## src/rtl/seg_display_pkg.sv

```systemverilog
// Shared constants for the multiplexed hex seven-segment display.
// Segment codes are active-low, bit order {g,f,e,d,c,b,a}.
package seg_display_pkg;

  localparam int NUM_DIGITS = 4;
  localparam logic [6:0] SEG_OFF = 7'h7F;

  localparam logic [6:0] HEX_SEG [16] = '{
    7'h40, 7'h79, 7'h24, 7'h30,
    7'h19, 7'h12, 7'h02, 7'h78,
    7'h00, 7'h10, 7'h08, 7'h03,
    7'h46, 7'h21, 7'h06, 7'h0E
  };

endpackage

```

## src/rtl/hex_to_seg7.sv

```systemverilog
// Combinational nibble to active-low seven-segment pattern.
module hex_to_seg7
  import seg_display_pkg::*;
(
  input  logic [3:0] nibble,
  output logic [6:0] seg
);

  assign seg = HEX_SEG[nibble];

endmodule

```

## src/rtl/reg_hex_display.sv

```systemverilog
// Four-digit scanned hex display of one 16-bit half of a debug register word.
// The shown half is latched once per scan frame so a frame never mixes two values.
module reg_hex_display
  import seg_display_pkg::*;
#(
  parameter int REFRESH_DIV = 100000,
  parameter bit LZ_SUPPRESS = 1'b0
) (
  input  logic                  CLK,
  input  logic                  RST,
  input  logic [31:0]           Value,
  input  logic                  Half_Sel,
  input  logic                  Blank,
  output logic [NUM_DIGITS-1:0] AN,
  output logic [6:0]            SEG,
  output logic                  DP,
  output logic                  Frame_Tick
);

  localparam int CW = (REFRESH_DIV > 2) ? $clog2(REFRESH_DIV) : 1;
  localparam logic [CW-1:0] CNT_LAST = CW'(REFRESH_DIV - 1);
  localparam logic [NUM_DIGITS-1:0] AN_OFF = '1;

  logic [CW-1:0] cnt;
  logic [1:0]    dig;
  logic [15:0]   sh;
  logic          hs_sh;

  logic          digit_wrap;
  logic          frame_end;
  logic [3:0]    nibble;
  logic [6:0]    seg_lit;
  logic          lead_zero;
  logic          digit_off;
  logic [NUM_DIGITS-1:0] an_next;

  assign digit_wrap = (cnt == CNT_LAST);
  assign frame_end  = digit_wrap && (dig == 2'd3);

  always_ff @(posedge CLK or posedge RST) begin
    if (RST) begin
      cnt <= '0;
      dig <= 2'd0;
    end else if (digit_wrap) begin
      cnt <= '0;
      dig <= dig + 2'd1;
    end else begin
      cnt <= cnt + 1'b1;
    end
  end

  // Capture on the last cycle of digit 3 so the next frame starts on fresh data.
  always_ff @(posedge CLK or posedge RST) begin
    if (RST) begin
      sh    <= 16'h0000;
      hs_sh <= 1'b0;
    end else if (frame_end) begin
      sh    <= Half_Sel ? Value[31:16] : Value[15:0];
      hs_sh <= Half_Sel;
    end
  end

  always_comb begin
    nibble    = sh[3:0];
    lead_zero = 1'b0;
    case (dig)
      2'd1: begin
        nibble    = sh[7:4];
        lead_zero = (sh[15:4] == 12'h000);
      end
      2'd2: begin
        nibble    = sh[11:8];
        lead_zero = (sh[15:8] == 8'h00);
      end
      2'd3: begin
        nibble    = sh[15:12];
        lead_zero = (sh[15:12] == 4'h0);
      end
      default: begin
        nibble    = sh[3:0];
        lead_zero = 1'b0;
      end
    endcase
  end

  hex_to_seg7 u_hex_to_seg7 (
    .nibble (nibble),
    .seg    (seg_lit)
  );

  assign an_next   = ~(NUM_DIGITS'(1) << dig);
  assign digit_off = Blank || (LZ_SUPPRESS && lead_zero);

  always_ff @(posedge CLK or posedge RST) begin
    if (RST) begin
      AN         <= AN_OFF;
      SEG        <= SEG_OFF;
      DP         <= 1'b1;
      Frame_Tick <= 1'b0;
    end else begin
      Frame_Tick <= frame_end;
      if (digit_off) begin
        AN  <= AN_OFF;
        SEG <= SEG_OFF;
        DP  <= 1'b1;
      end else begin
        AN  <= an_next;
        SEG <= seg_lit;
        DP  <= !((dig == 2'd0) && hs_sh);
      end
    end
  end

endmodule

```

## config.mk

```make
export PLATFORM = ihp-sg13g2
export DESIGN_NAME = reg_hex_display
export DESIGN_NICKNAME = d
export VERILOG_FILES = /design/src/rtl/seg_display_pkg.sv /design/src/rtl/hex_to_seg7.sv /design/src/rtl/reg_hex_display.sv
export SDC_FILE = /design/constraint.sdc
export NUM_CORES = 1
export LEC_CHECK = 0
export BUFFER_PORTS_ARGS = -buffer_cell sg13g2_buf_2
export CAP_MARGIN = 5
export CORE_ASPECT_RATIO = 0.5
export CORE_UTILIZATION = 45
export CTS_BUF_LIST = sg13g2_buf_8
export DETAILED_ROUTE_END_ITERATION = 16
export PLACE_DENSITY = 0.68
export SLEW_MARGIN = 5
export SYNTH_ARGS = -nofsm -noshare
export SYNTH_HDL_FRONTEND = slang
export SYNTH_HIERARCHICAL = 1
export SYNTH_SLANG_ARGS = --single-unit
```

## constraint.sdc

```tcl
create_clock -name CLK -period 2 [get_ports CLK]
set_input_delay 0.3 -clock CLK [delete_from_list [all_inputs] [get_ports CLK]]
set_output_delay 0.3 -clock CLK [all_outputs]
set_load 0.02 [all_outputs]
```

==> results of run 1 <==
-- metrics by stage --
stage,area [µm²],hold slack (ps),instances
2_1_floorplan,4460,254,215
5_1_grt,5120,260,285
3_5_place_dp,4870,269,269
4_1_cts,5120,262,285
3_3_place_gp,4870,265,269
6_report,5120,266,285
-- cell families (layout without fill, tap and decap cells) --
kind of cell | count (synthesis) | count (layout) | synth area share (%)
XOR/XNOR | 18 | 18 | 5.85
AO/OA/AOI/OAI | 12 | 12 | 2.48
multiplexers | 39 | 39 | 18.4
buffers and inverters | 32 | 102 | 6.02
AND/OR/NAND/NOR | 65 | 65 | 13.5
flip-flops | 49 | 49 | 53.8
-- layer usage --
| layer | wire (µm) | global-route usage, % |
|---|---|---|
| Metal5 | 0 | 0 |
| Metal3 | 2900 | 7.96 |
| Metal4 | 57 | 0 |
| Metal2 | 3720 | 13.7 |
-- layout make-up --
cell class / instances / area (µm²)
multi-input combinational: 134 / 1790
sequential: 49 / 2400
clock inverter: 7 / 38.1
timing repair buffer: 65 / 561
inverter: 21 / 114
clock buffer: 9 / 212
fill: 508 / 4420
-- state kept, by name (all words and copies together) (netlist names) --
register	cells
cnt	17
sh	16
SEG	7
AN	4
dig	2
DP	1
Frame_Tick	1
hs_sh	1
-- cells in the final DEF (no fill, tap or decap), drive strengths merged, types with 4 or more instances in the layout --
cell / Yosys / final
nor3: 7 / 7
a21oi: 4 / 4
nand4: 7 / 7
xnor2: 12 / 12
nor4: 6 / 6
dfrbpq: 49 / 49
mux2: 34 / 34
nand3: 5 / 5
o21ai: 7 / 7
buf: 11 / 74
mux4: 5 / 5
xor2: 6 / 6
nor2b: 4 / 4
nor2: 18 / 18
inv: 21 / 28
nand2: 9 / 9
-- final timing paths --
path,from,endpoint,slack (ps),cells past startpoint
worst min register to register,hs_sh,DP,270,1
worst max-delay path,cnt[7],sh[15],490,5
min in group asynchronous,RST,AN[1],380,2
worst min-delay path,Blank,AN[1],270,2
worst max register to register,cnt[7],sh[15],490,5
max in group asynchronous,RST,cnt[6],1100,4
-- power by group through the flow --
stage | sequential, µW | combinational, µW | clock [µW]
floorplan | 1330 | 39.3 | 0
global placement | 1330 | 74.8 | 0
detailed placement | 1330 | 76.8 | 0
CTS | 1320 | 76.9 | 600
global route | 1320 | 82.9 | 642
finish | 1320 | 75.7 | 581
-- worst max-delay path, cell delays in order (launching register included) --
cell	delay [ps]
dfrbpq_1	200
nor2b_2	110
nand4_1	280
nor4_2	370
buf_2	230
mux2_2	200
==> summary.md, run 1 <==
| Metric | Value |
|---|---|
| Startpoint class of the critical path | `flop` |
| Internal power | `1700 µW` |
| Postcts setup bufs | `0` |
| Crit end category | `flop` |
| I/O Buffers | `48` |
| Final worst path period need | `1510 ps` |
| Relative slew slack | `82.0%` |
| Die footprint | `18500 µm²` |
| Initial antenna violation count | `0` |
| Syn Area/Cell | `20.8 µm²` |
| Routed len/inst | `23.4 µm` |
| N_diodes | `0` |
| Slew @ Worst Pin | `451 ps` |
| Post-route worst setup slack | `490 ps` |
| Post-synthesis sequential area ratio | `53.8%` |
| H-tree depth | `3` |
| Sink Count | `49` |
| P_sw | `275 µW` |
| Switching Share | `13.9%` |
| Die Ht | `105 µm` |
| Setup CP Type | `flop to flop` |
| Setup_tns | `0 ps` |
| Top cells by area in the synthesized netlist | `dfrbpq_1, mux2_1, mux4_1` |
| RSZ-0062 raised after global routing | `no` |
| Nets | `316` |
| Initial DRT Pass Iterations | `4` |
| Final Setup Violations | `0` |
| #FFs+latches synth | `49` |
| Placer Congestion | `0.558` |
| I/O pin count | `49` |
| Vias in the first global route | `1747` |
| Ys Warns | `4` |
| Design Power | `1980 µW` |
| Root Driver | `buf_8` |
| Status | `complete, no violations` |
| Share of layout cells above drive strength 1 | `24.6%` |
| DRC Markers | `0` |
| CP Max Fanout | `8` |
| CP required | `2060 ps` |
| Tightest Hold Check Type | `primary input to flop` |
| Tapcell Cnt | `0` |
| Core ar. | `9540 µm²` |
| Routed Wire Length | `6.68 mm` |
| Distinct cell type count after synthesis | `31` |
| Clk pwr share | `29.4%` |
| Area delta synth->final | `14.7%` |
| First-pass GRT wire length | `10.8 mm` |
| Max-slew violation total from the final report | `0` |
| Largest net degree at the start of global routing | `9` |
| Post-Route Skew | `3.51 ps` |
| Rows | `18` |
| Post-detail-place hpwl | `5.24 mm` |
| Max frequency | `662 MHz` |
| Syn_nets | `251` |
| Final hold violations | `0` |
| Post-synth top cells | `dfrbpq_1, mux2_1, inv_1` |
| Primary FF master, synth | `dfrbpq_1` |
| Max VDD drop | `4.13 mV` |
| Share of power burned in registers | `66.8%` |
| MaxCap Viol Count | `0` |
| Clock transition at path regs | `30 ps` |
| Global Route Usage Sum | `5.22%` |
| Hold Buf Count CTS | `0` |
| Final antenna-violating net count | `0` |
| Die Wd | `176 µm` |
| Setup WS pre-CTS | `468 ps` |
| DR vias | `1631` |
| Fin crit share | `75.5%` |
| Most frequent cell after synthesis | `dfrbpq_1` |
| Resized cells post-CTS | `0` |
| CTS tree | `built` |
| Power Density | `386 nW/µm²` |
| Worst skew pair latency | `170 ps` |
| Starting Density | `46.8%` |
| Comb power frac | `3.8%` |
| Largest area contributor in the netlist | `dfrbpq_1` |
| Mean number of vias per cell | `5.72` |
| Leak | `0.307 µW` |
| Core Util, Final | `53.7%` |
| Total gr overflow | `0` |
| DR iter-0 viols | `55` |
| Num CTS Buffers | `9` |
| Max-fanout violation count | `0` |
| Synth top area share | `53.8%` |
| Synth Cell Area | `4460 µm²` |
| CTS max path bufs | `2` |
| WP data arrival | `1570 ps` |
| Syn Inst Count | `215` |
No activity file was read; power rests on OpenSTA's default activity.
==> run 2: changes to the inputs <==
--- a/config.mk
+++ b/config.mk
@@ -11,7 +11,7 @@
 export CORE_UTILIZATION = 45
 export CTS_BUF_LIST = sg13g2_buf_8
 export DETAILED_ROUTE_END_ITERATION = 16
-export PLACE_DENSITY = 0.68
+export PLACE_DENSITY = 0.71
 export SLEW_MARGIN = 5
 export SYNTH_ARGS = -nofsm -noshare
 export SYNTH_HDL_FRONTEND = slang
==> constraint.sdc (replaced) <==
create_clock -name CLK -period 1.35 [get_ports CLK]
set_input_delay 0.2025 -clock CLK [delete_from_list [all_inputs] [get_ports CLK]]
set_output_delay 0.2025 -clock CLK [all_outputs]
set_load 0.02 [all_outputs]
==> run 2 against run 1 <==
  * Maximum frequency up 24%
  * Wire length is 5.1% higher
  * Core utilization rose by 1.5 points
  * Clock skew down 1.4 ps
  * Final cell count rose by 6.0%
  * Non-clock buffer count increased by 17
  * Register-to-register slack got worse by 360 ps
  * Sequential share of layout area shrank 1.2 points
  * Critical path depth is 1 higher
  * Count of clock-buffer cells in the layout unchanged
  * Largest cell class unchanged
==> summary.md, run 2 (synthesized netlist as in run 1, its figures left out) <==
| Metric | Value |
|---|---|
| Worst Path Buf+Inv | `2 (+1)` |
| Clock transition at path regs | `30 ps (about the same)` |
| Mean number of vias per cell | `5.72 (about the same)` |
| Hold path depth | `2 (unchanged)` |
| Dpl cell area | `5000 µm² (+2.6%)` |
| Final hold violations | `0 (unchanged)` |
| Post-detail-place hpwl | `5.57 mm (+6.3%)` |
| Power Density | `556 nW/µm² (+44%)` |
| Global Route Usage Sum | `5.39% (+0.17 points)` |
| Setup_tns | `0 ps (unchanged)` |
| Max frequency | `822 MHz (+24%)` |
| WL Metal4 | `79 µm (+39%)` |
| DRC Markers | `0 (unchanged)` |
| WP data arrival | `1270 ps (-300 ps)` |
| Reg-to-reg startpoint | `cnt[15]` |
| First-pass GRT wire length | `11.1 mm (+2.7%)` |
| Crit end category | `flop` |
| Rows | `18 (unchanged)` |
| Die footprint | `18500 µm² (unchanged)` |
| Max FFs per register | `17 (unchanged)` |
| DR vias | `1727 (+5.9%)` |
| Final worst path period need | `1220 ps (-293 ps)` |
| Slew @ Worst Pin | `292 ps (-159 ps)` |
| Design Power | `2930 µW (+48%)` |
| Tapcell Cnt | `0 (unchanged)` |
| I/O pin count | `49 (unchanged)` |
| CTS tree | `built` |
| DR iter-0 viols | `126 (+130%)` |
| WL Metal2 | `4.04 mm (+8.4%)` |
| Relative slew slack | `88.4% (+6.3 points)` |
| Metal3 wire len | `2.88 mm (-0.65%)` |
| Total gr overflow | `0 (unchanged)` |
| Most common cell after layout, fill and taps aside | `buf_2` |
| Max-slew violation total from the final report | `0 (unchanged)` |
| Leak | `0.300 µW (-2.3%)` |
| Die Ht | `105 µm (unchanged)` |
| Most frequent cells in the layout | `buf_2, dfrbpq_1, inv_1` |
| CP max stage delay | `190 ps (-180 ps)` |
| Num CTS Buffers | `9 (unchanged)` |
| Vias in the first global route | `1807 (+3.4%)` |
| RSZ-0062 raised after global routing | `no` |
| Routed Wire Length | `7.03 mm (+5.1%)` |
| Max VDD drop | `7.25 mV (+75%)` |
| Core ar. | `9540 µm² (unchanged)` |
| Final antenna-violating net count | `0 (unchanged)` |
| Placer Congestion | `0.583 (+4.4%)` |
| Share of layout cells above drive strength 1 | `26.2% (+1.6 points)` |
| Largest net degree at the start of global routing | `9 (unchanged)` |
| Setup WS pre-CTS | `62.3 ps (-406 ps)` |
| Final instance area | `5270 µm² (+2.9%)` |
| CP max stage cell | `dfrbpq_2` |
| Nets | `333 (+5.4%)` |
| Startpoint class of the critical path | `flop` |
| MaxCap Viol Count | `0 (unchanged)` |
| Die Wd | `176 µm (unchanged)` |
| Setup CP Type | `flop to flop` |
| CP Max Fanout | `7 (-1)` |
| Post-Route Skew | `2.09 ps (-1.42 ps)` |
| Max-fanout violation count | `0 (unchanged)` |
| Post-route worst setup slack | `133 ps (-357 ps)` |
| Status | `complete, no violations` |
| Delay-heaviest family, CP | `simple AND/OR/NAND/NOR gates` |
| FF-to-FF setup slack | `130 ps (-360 ps)` |
| Crit-path cells | `nor2b_2 -> nand4_1 -> nor4_2 -> buf_2 -> buf_4 -> mux2_2` |
| Initial DRT Pass Iterations | `5 (+1)` |
| Root Driver | `buf_8` |
| CTS max path bufs | `2 (unchanged)` |
| Starting Density | `46.8% (unchanged)` |
| Worst reg2reg path endpoint | `sh[15]` |
| Worst hold endpoint | `AN[2]` |
| Final Setup Violations | `0 (unchanged)` |
| R2R depth | `6 (+1)` |
| Hold WS | `178 ps (-88.1 ps)` |
| Area delta synth->final | `18.0%` |
| Tightest Hold Check Type | `primary input to flop` |
| Biggest register | `cnt` |
| Sink Count | `49 (unchanged)` |
| I/O Buffers | `48 (unchanged)` |
| Fin crit share | `90.1% (+15 points)` |
| Fill count | `499 (-1.8%)` |
| CP required | `1400 ps (-660 ps)` |
| Worst Hold Launch | `Blank` |
| Initial antenna violation count | `0 (unchanged)` |
| Routed len/inst | `23.3 µm (-0.78%)` |
| N_diodes | `0 (unchanged)` |
| H-tree depth | `3 (unchanged)` |
| Worst skew pair latency | `170 ps (about the same)` |
| Top Registers | `cnt: 17 flops, sh: 16 flops, SEG: 7 flops` |
## run 2: timing repair
item,4_1_cts,5_1_grt
setup buffers,0,2
setup endpoints to repair,0,12
gates resized for setup,0,1
hold buffers,0,0
## run 2: area by class of cell
cell class	instances	area, µm²	share of cell area, %
clock buffer	9	212	4.03
clock inverter	7	38.1	0.723
inverter	21	114	2.17
multi-input combinational	134	1800	34.1
sequential	49	2400	45.6
timing repair buffer	82	700	13.3
## run 2: metrics by stage
| stage | cells | utilization, % |
|---|---|---|
| global route | 302 | 55.2 |
| detailed placement | 284 | 52.4 |
| floorplan | 215 | - |
| global placement | 284 | 52.4 |
| CTS | 300 | 55.0 |
| finish | 302 | 55.2 |
## run 2: worst max path at each step
stage,to,slack (ps),depth (start not counted),startpoint
2_1_floorplan,sh[0],-5,5,cnt[15]
3_3_place_gp,sh[15],100,5,cnt[3]
3_5_place_dp,sh[15],60,5,cnt[3]
4_1_cts,sh[15],40,5,cnt[3]
5_1_grt,cnt[14],30,4,cnt[6]
6_report,sh[15],130,6,cnt[15]
## run 2: worst register-to-register path, stage by stage (launching register included)
cell and delay, ps:
dfrbpq_2 190, nor2b_2 110, nand4_1 190, nor4_2 170
buf_2 130, buf_4 130, mux2_2 180
## run 2: report_power, final
group,internal (µW),switching [µW]
Clock,506,351
Combinational,61.7,53.5
Sequential,1960,1.38
Total,2520,406
## run 2: layer usage
layer / share of wire (%) / global-route usage, % / vias up
Metal5: 0.36 / 0 / -
Metal4: 1.1 / 0 / 2
Metal3: 41 / 8.02 / 20
Metal2: 57 / 14.4 / 760
Metal1: - / - / 945
==> run 3: changes to the inputs <==
--- a/config.mk
+++ b/config.mk
@@ -8,10 +8,10 @@
 export BUFFER_PORTS_ARGS = -buffer_cell sg13g2_buf_2
 export CAP_MARGIN = 5
 export CORE_ASPECT_RATIO = 0.5
-export CORE_UTILIZATION = 45
-export CTS_BUF_LIST = sg13g2_buf_8
+export CORE_UTILIZATION = 50
 export DETAILED_ROUTE_END_ITERATION = 16
-export PLACE_DENSITY = 0.71
+export PLACE_DENSITY = 0.77
+export REMOVE_ABC_BUFFERS = 1
 export SLEW_MARGIN = 5
 export SYNTH_ARGS = -nofsm -noshare
 export SYNTH_HDL_FRONTEND = slang
==> run 3 against run 2 <==
  * Die area is 7.4% lower
  * Non-clock buffer count shrank 11
  * Power decreased by 9.8%
  * Via count is 0.93% lower
  * Sequential power is essentially flat
  * Register-to-register slack got worse by 40 ps
  * Sequential cell count unchanged
  * Sequential share of layout area rose by 1.2 points
  * Final cell count shrank 3.6%
  * Highest routed layer is now Metal4
==> summary.md, run 3 (synthesized netlist as in run 1, its figures left out) <==
| Metric | Value |
|---|---|
| RSZ-0062 raised after global routing | `no` |
| Design Power | `2640 µW (-9.8%)` |
| Max frequency | `797 MHz (-3.0%)` |
| Initial antenna violation count | `0 (unchanged)` |
| Share of layout cells above drive strength 1 | `27.1% (+0.99 points)` |
| Cells after DPL | `275 (-3.2%)` |
| Crit end category | `flop` |
| WL Metal4 | `134 µm (+70%)` |
| Metal3 wire len | `2.85 mm (-1.0%)` |
| Clk pwr share | `21.8% (-7.5 points)` |
| Most frequent cells in the layout | `buf_2, dfrbpq_1, inv_1` |
| Biggest register | `cnt` |
| Routed len/inst | `23.3 µm (+0.12%)` |
| Die footprint | `17200 µm² (-7.4%)` |
| Final hold violations | `0 (unchanged)` |
| Root Driver | `buf_4` |
| Setup CP Type | `flop to flop` |
| Max FFs per register | `17 (unchanged)` |
| Leak | `0.243 µW (-19%)` |
| Resized cells post-CTS | `0 (unchanged)` |
| Max VDD drop | `4.51 mV (-38%)` |
| I/O Buffers | `48 (unchanged)` |
| Starting Density | `52.2% (+5.4 points)` |
| DR iter-0 viols | `144 (+14%)` |
| Routed Wire Length | `6.78 mm (-3.5%)` |
| Worst Setup SP | `cnt[3]` |
| Tapcell Cnt | `0 (unchanged)` |
| Fin crit share | `93.0% (+2.8 points)` |
| CTS max path bufs | `2 (unchanged)` |
| P_sw | `371 µW (-8.7%)` |
| Hold WS | `115 ps (-62.8 ps)` |
| Num CTS Buffers | `9 (unchanged)` |
| H-tree depth | `3 (unchanged)` |
| Nets | `322 (-3.3%)` |
| Relative slew slack | `88.2% (-0.16 points)` |
| Total gr overflow | `0 (unchanged)` |
| Worst skew pair latency | `240 ps (+70 ps)` |
| Startpoint class of the critical path | `flop` |
| Setup_tns | `0 ps (unchanged)` |
| Initial DRT Pass Iterations | `6 (+1)` |
| Most common cell after layout, fill and taps aside | `buf_2` |
| Worst Hold Launch | `Blank` |
| Top Registers | `cnt: 17 flops, sh: 16 flops, SEG: 7 flops` |
| Final Setup Violations | `0 (unchanged)` |
| CP required | `1470 ps (+70 ps)` |
| Comb power frac | `4.4% (+0.5 points)` |
| Rows | `17 (-1)` |
| DR vias | `1711 (-0.93%)` |
| Placer Congestion | `0.524 (-10%)` |
| Status | `complete, no violations` |
| N_diodes | `0 (unchanged)` |
| Share of power burned in registers | `73.8% (+7.0 points)` |
| R2R depth | `6 (unchanged)` |
| Cell Count, Final, Fillers Out | `291 (-3.6%)` |
| Clock transition at path regs | `50 ps (+20 ps)` |
| MaxCap Viol Count | `0 (unchanged)` |
| Global Route Usage Sum | `5.66% (+0.27 points)` |
| Post-Route Skew | `7.47 ps (+5.38 ps)` |
| Final antenna-violating net count | `0 (unchanged)` |
| Die Ht | `102 µm (-3.4%)` |
| Vias in the first global route | `1828 (+1.2%)` |
| Hold Buf Count CTS | `0 (unchanged)` |
| I/O pin count | `49 (unchanged)` |
| CP endpoint | `sh[9]` |
| Worst reg2reg path endpoint | `sh[9]` |
| Sink Count | `49 (unchanged)` |
| CP Max Fanout | `8 (+1)` |
| Switching Share | `14.0% (+0.16 points)` |
| DRC Markers | `0 (unchanged)` |
| Max-fanout violation count | `0 (unchanged)` |
| Slew @ Worst Pin | `296 ps (+4.03 ps)` |
| Setup WS pre-CTS | `85.9 ps (+23.7 ps)` |
| Die Wd | `169 µm (-4.1%)` |
| Power Density | `514 nW/µm² (-7.6%)` |
| WL Metal2 | `3.79 mm (-6.1%)` |
| WP data arrival | `1380 ps (+110 ps)` |
| Post-route worst setup slack | `94.9 ps (-38.2 ps)` |
| Postcts setup bufs | `0 (unchanged)` |
| Reg-to-reg startpoint | `cnt[3]` |
| Internal power | `2270 µW (-9.9%)` |
| Largest net degree at the start of global routing | `9 (unchanged)` |
| Mean number of vias per cell | `5.88 (+2.8%)` |
| CTS tree | `built` |
| Area delta synth->final | `15.2%` |
| Final worst path period need | `1260 ps (+38.2 ps)` |
| Tightest Hold Check Type | `primary input to flop` |
| Core ar. | `8540 µm² (-10%)` |
| Post-detail-place hpwl | `5.40 mm (-3.1%)` |
| First-pass GRT wire length | `11.2 mm (+0.59%)` |
| FF-to-FF setup slack | `90 ps (-40 ps)` |
| Max-slew violation total from the final report | `0 (unchanged)` |
==> run 3: cell count changes in the layout (fill, tap and decap cells not counted), sizes merged <==
cell and delta:
buf -11
==> run 3: routing by layer <==
layer	global-route usage [%]	part of all wire [%]
Metal5	0	0
Metal4	0	2.0
Metal3	8.72	42
Metal2	14.6	56
==> run 3: layout make-up <==
type,instances,area (µm²)
Sequential cell,49,2410
Timing Repair Buffer,71,657
Clock inverter,7,38.1
Fill cell,430,3400
Clock buffer,9,131
Inverter,21,114
Multi-Input combinational cell,134,1790
==> run 3: metrics by stage <==
stage	util (%)	area, µm²
4_1_cts	60.1	5130
6_report	60.2	5140
3_5_place_dp	58.1	4970
2_1_floorplan	-	4310
5_1_grt	60.2	5140
3_3_place_gp	58.1	4970
==> run 3: worst min-delay path by stage <==
stage,to,depth (start not counted)
after floorplan,DP,1
after global placement,DP,1
after detailed placement,DP,1
after CTS,SEG[6],2
after global routing,SEG[6],2
final,SEG[6],2
==> run 3: critical path, cell delays in order (launching register included) <==
cell and delay [ps]:
dfrbpq_1 210, and4_1 210, nand2_1 100, nor4_2 210, buf_8 140, buf_1 110, mux2_1 170
==> run 3: power groups by stage <==
stage / clock (µW) / combinational, µW / sequential, µW
floorplan: 0 / 51.3 / 1980
global placement: 0 / 114 / 1970
detailed placement: 0 / 118 / 1970
CTS: 594 / 118 / 1950
global route: 651 / 127 / 1950
finish: 577 / 116 / 1950
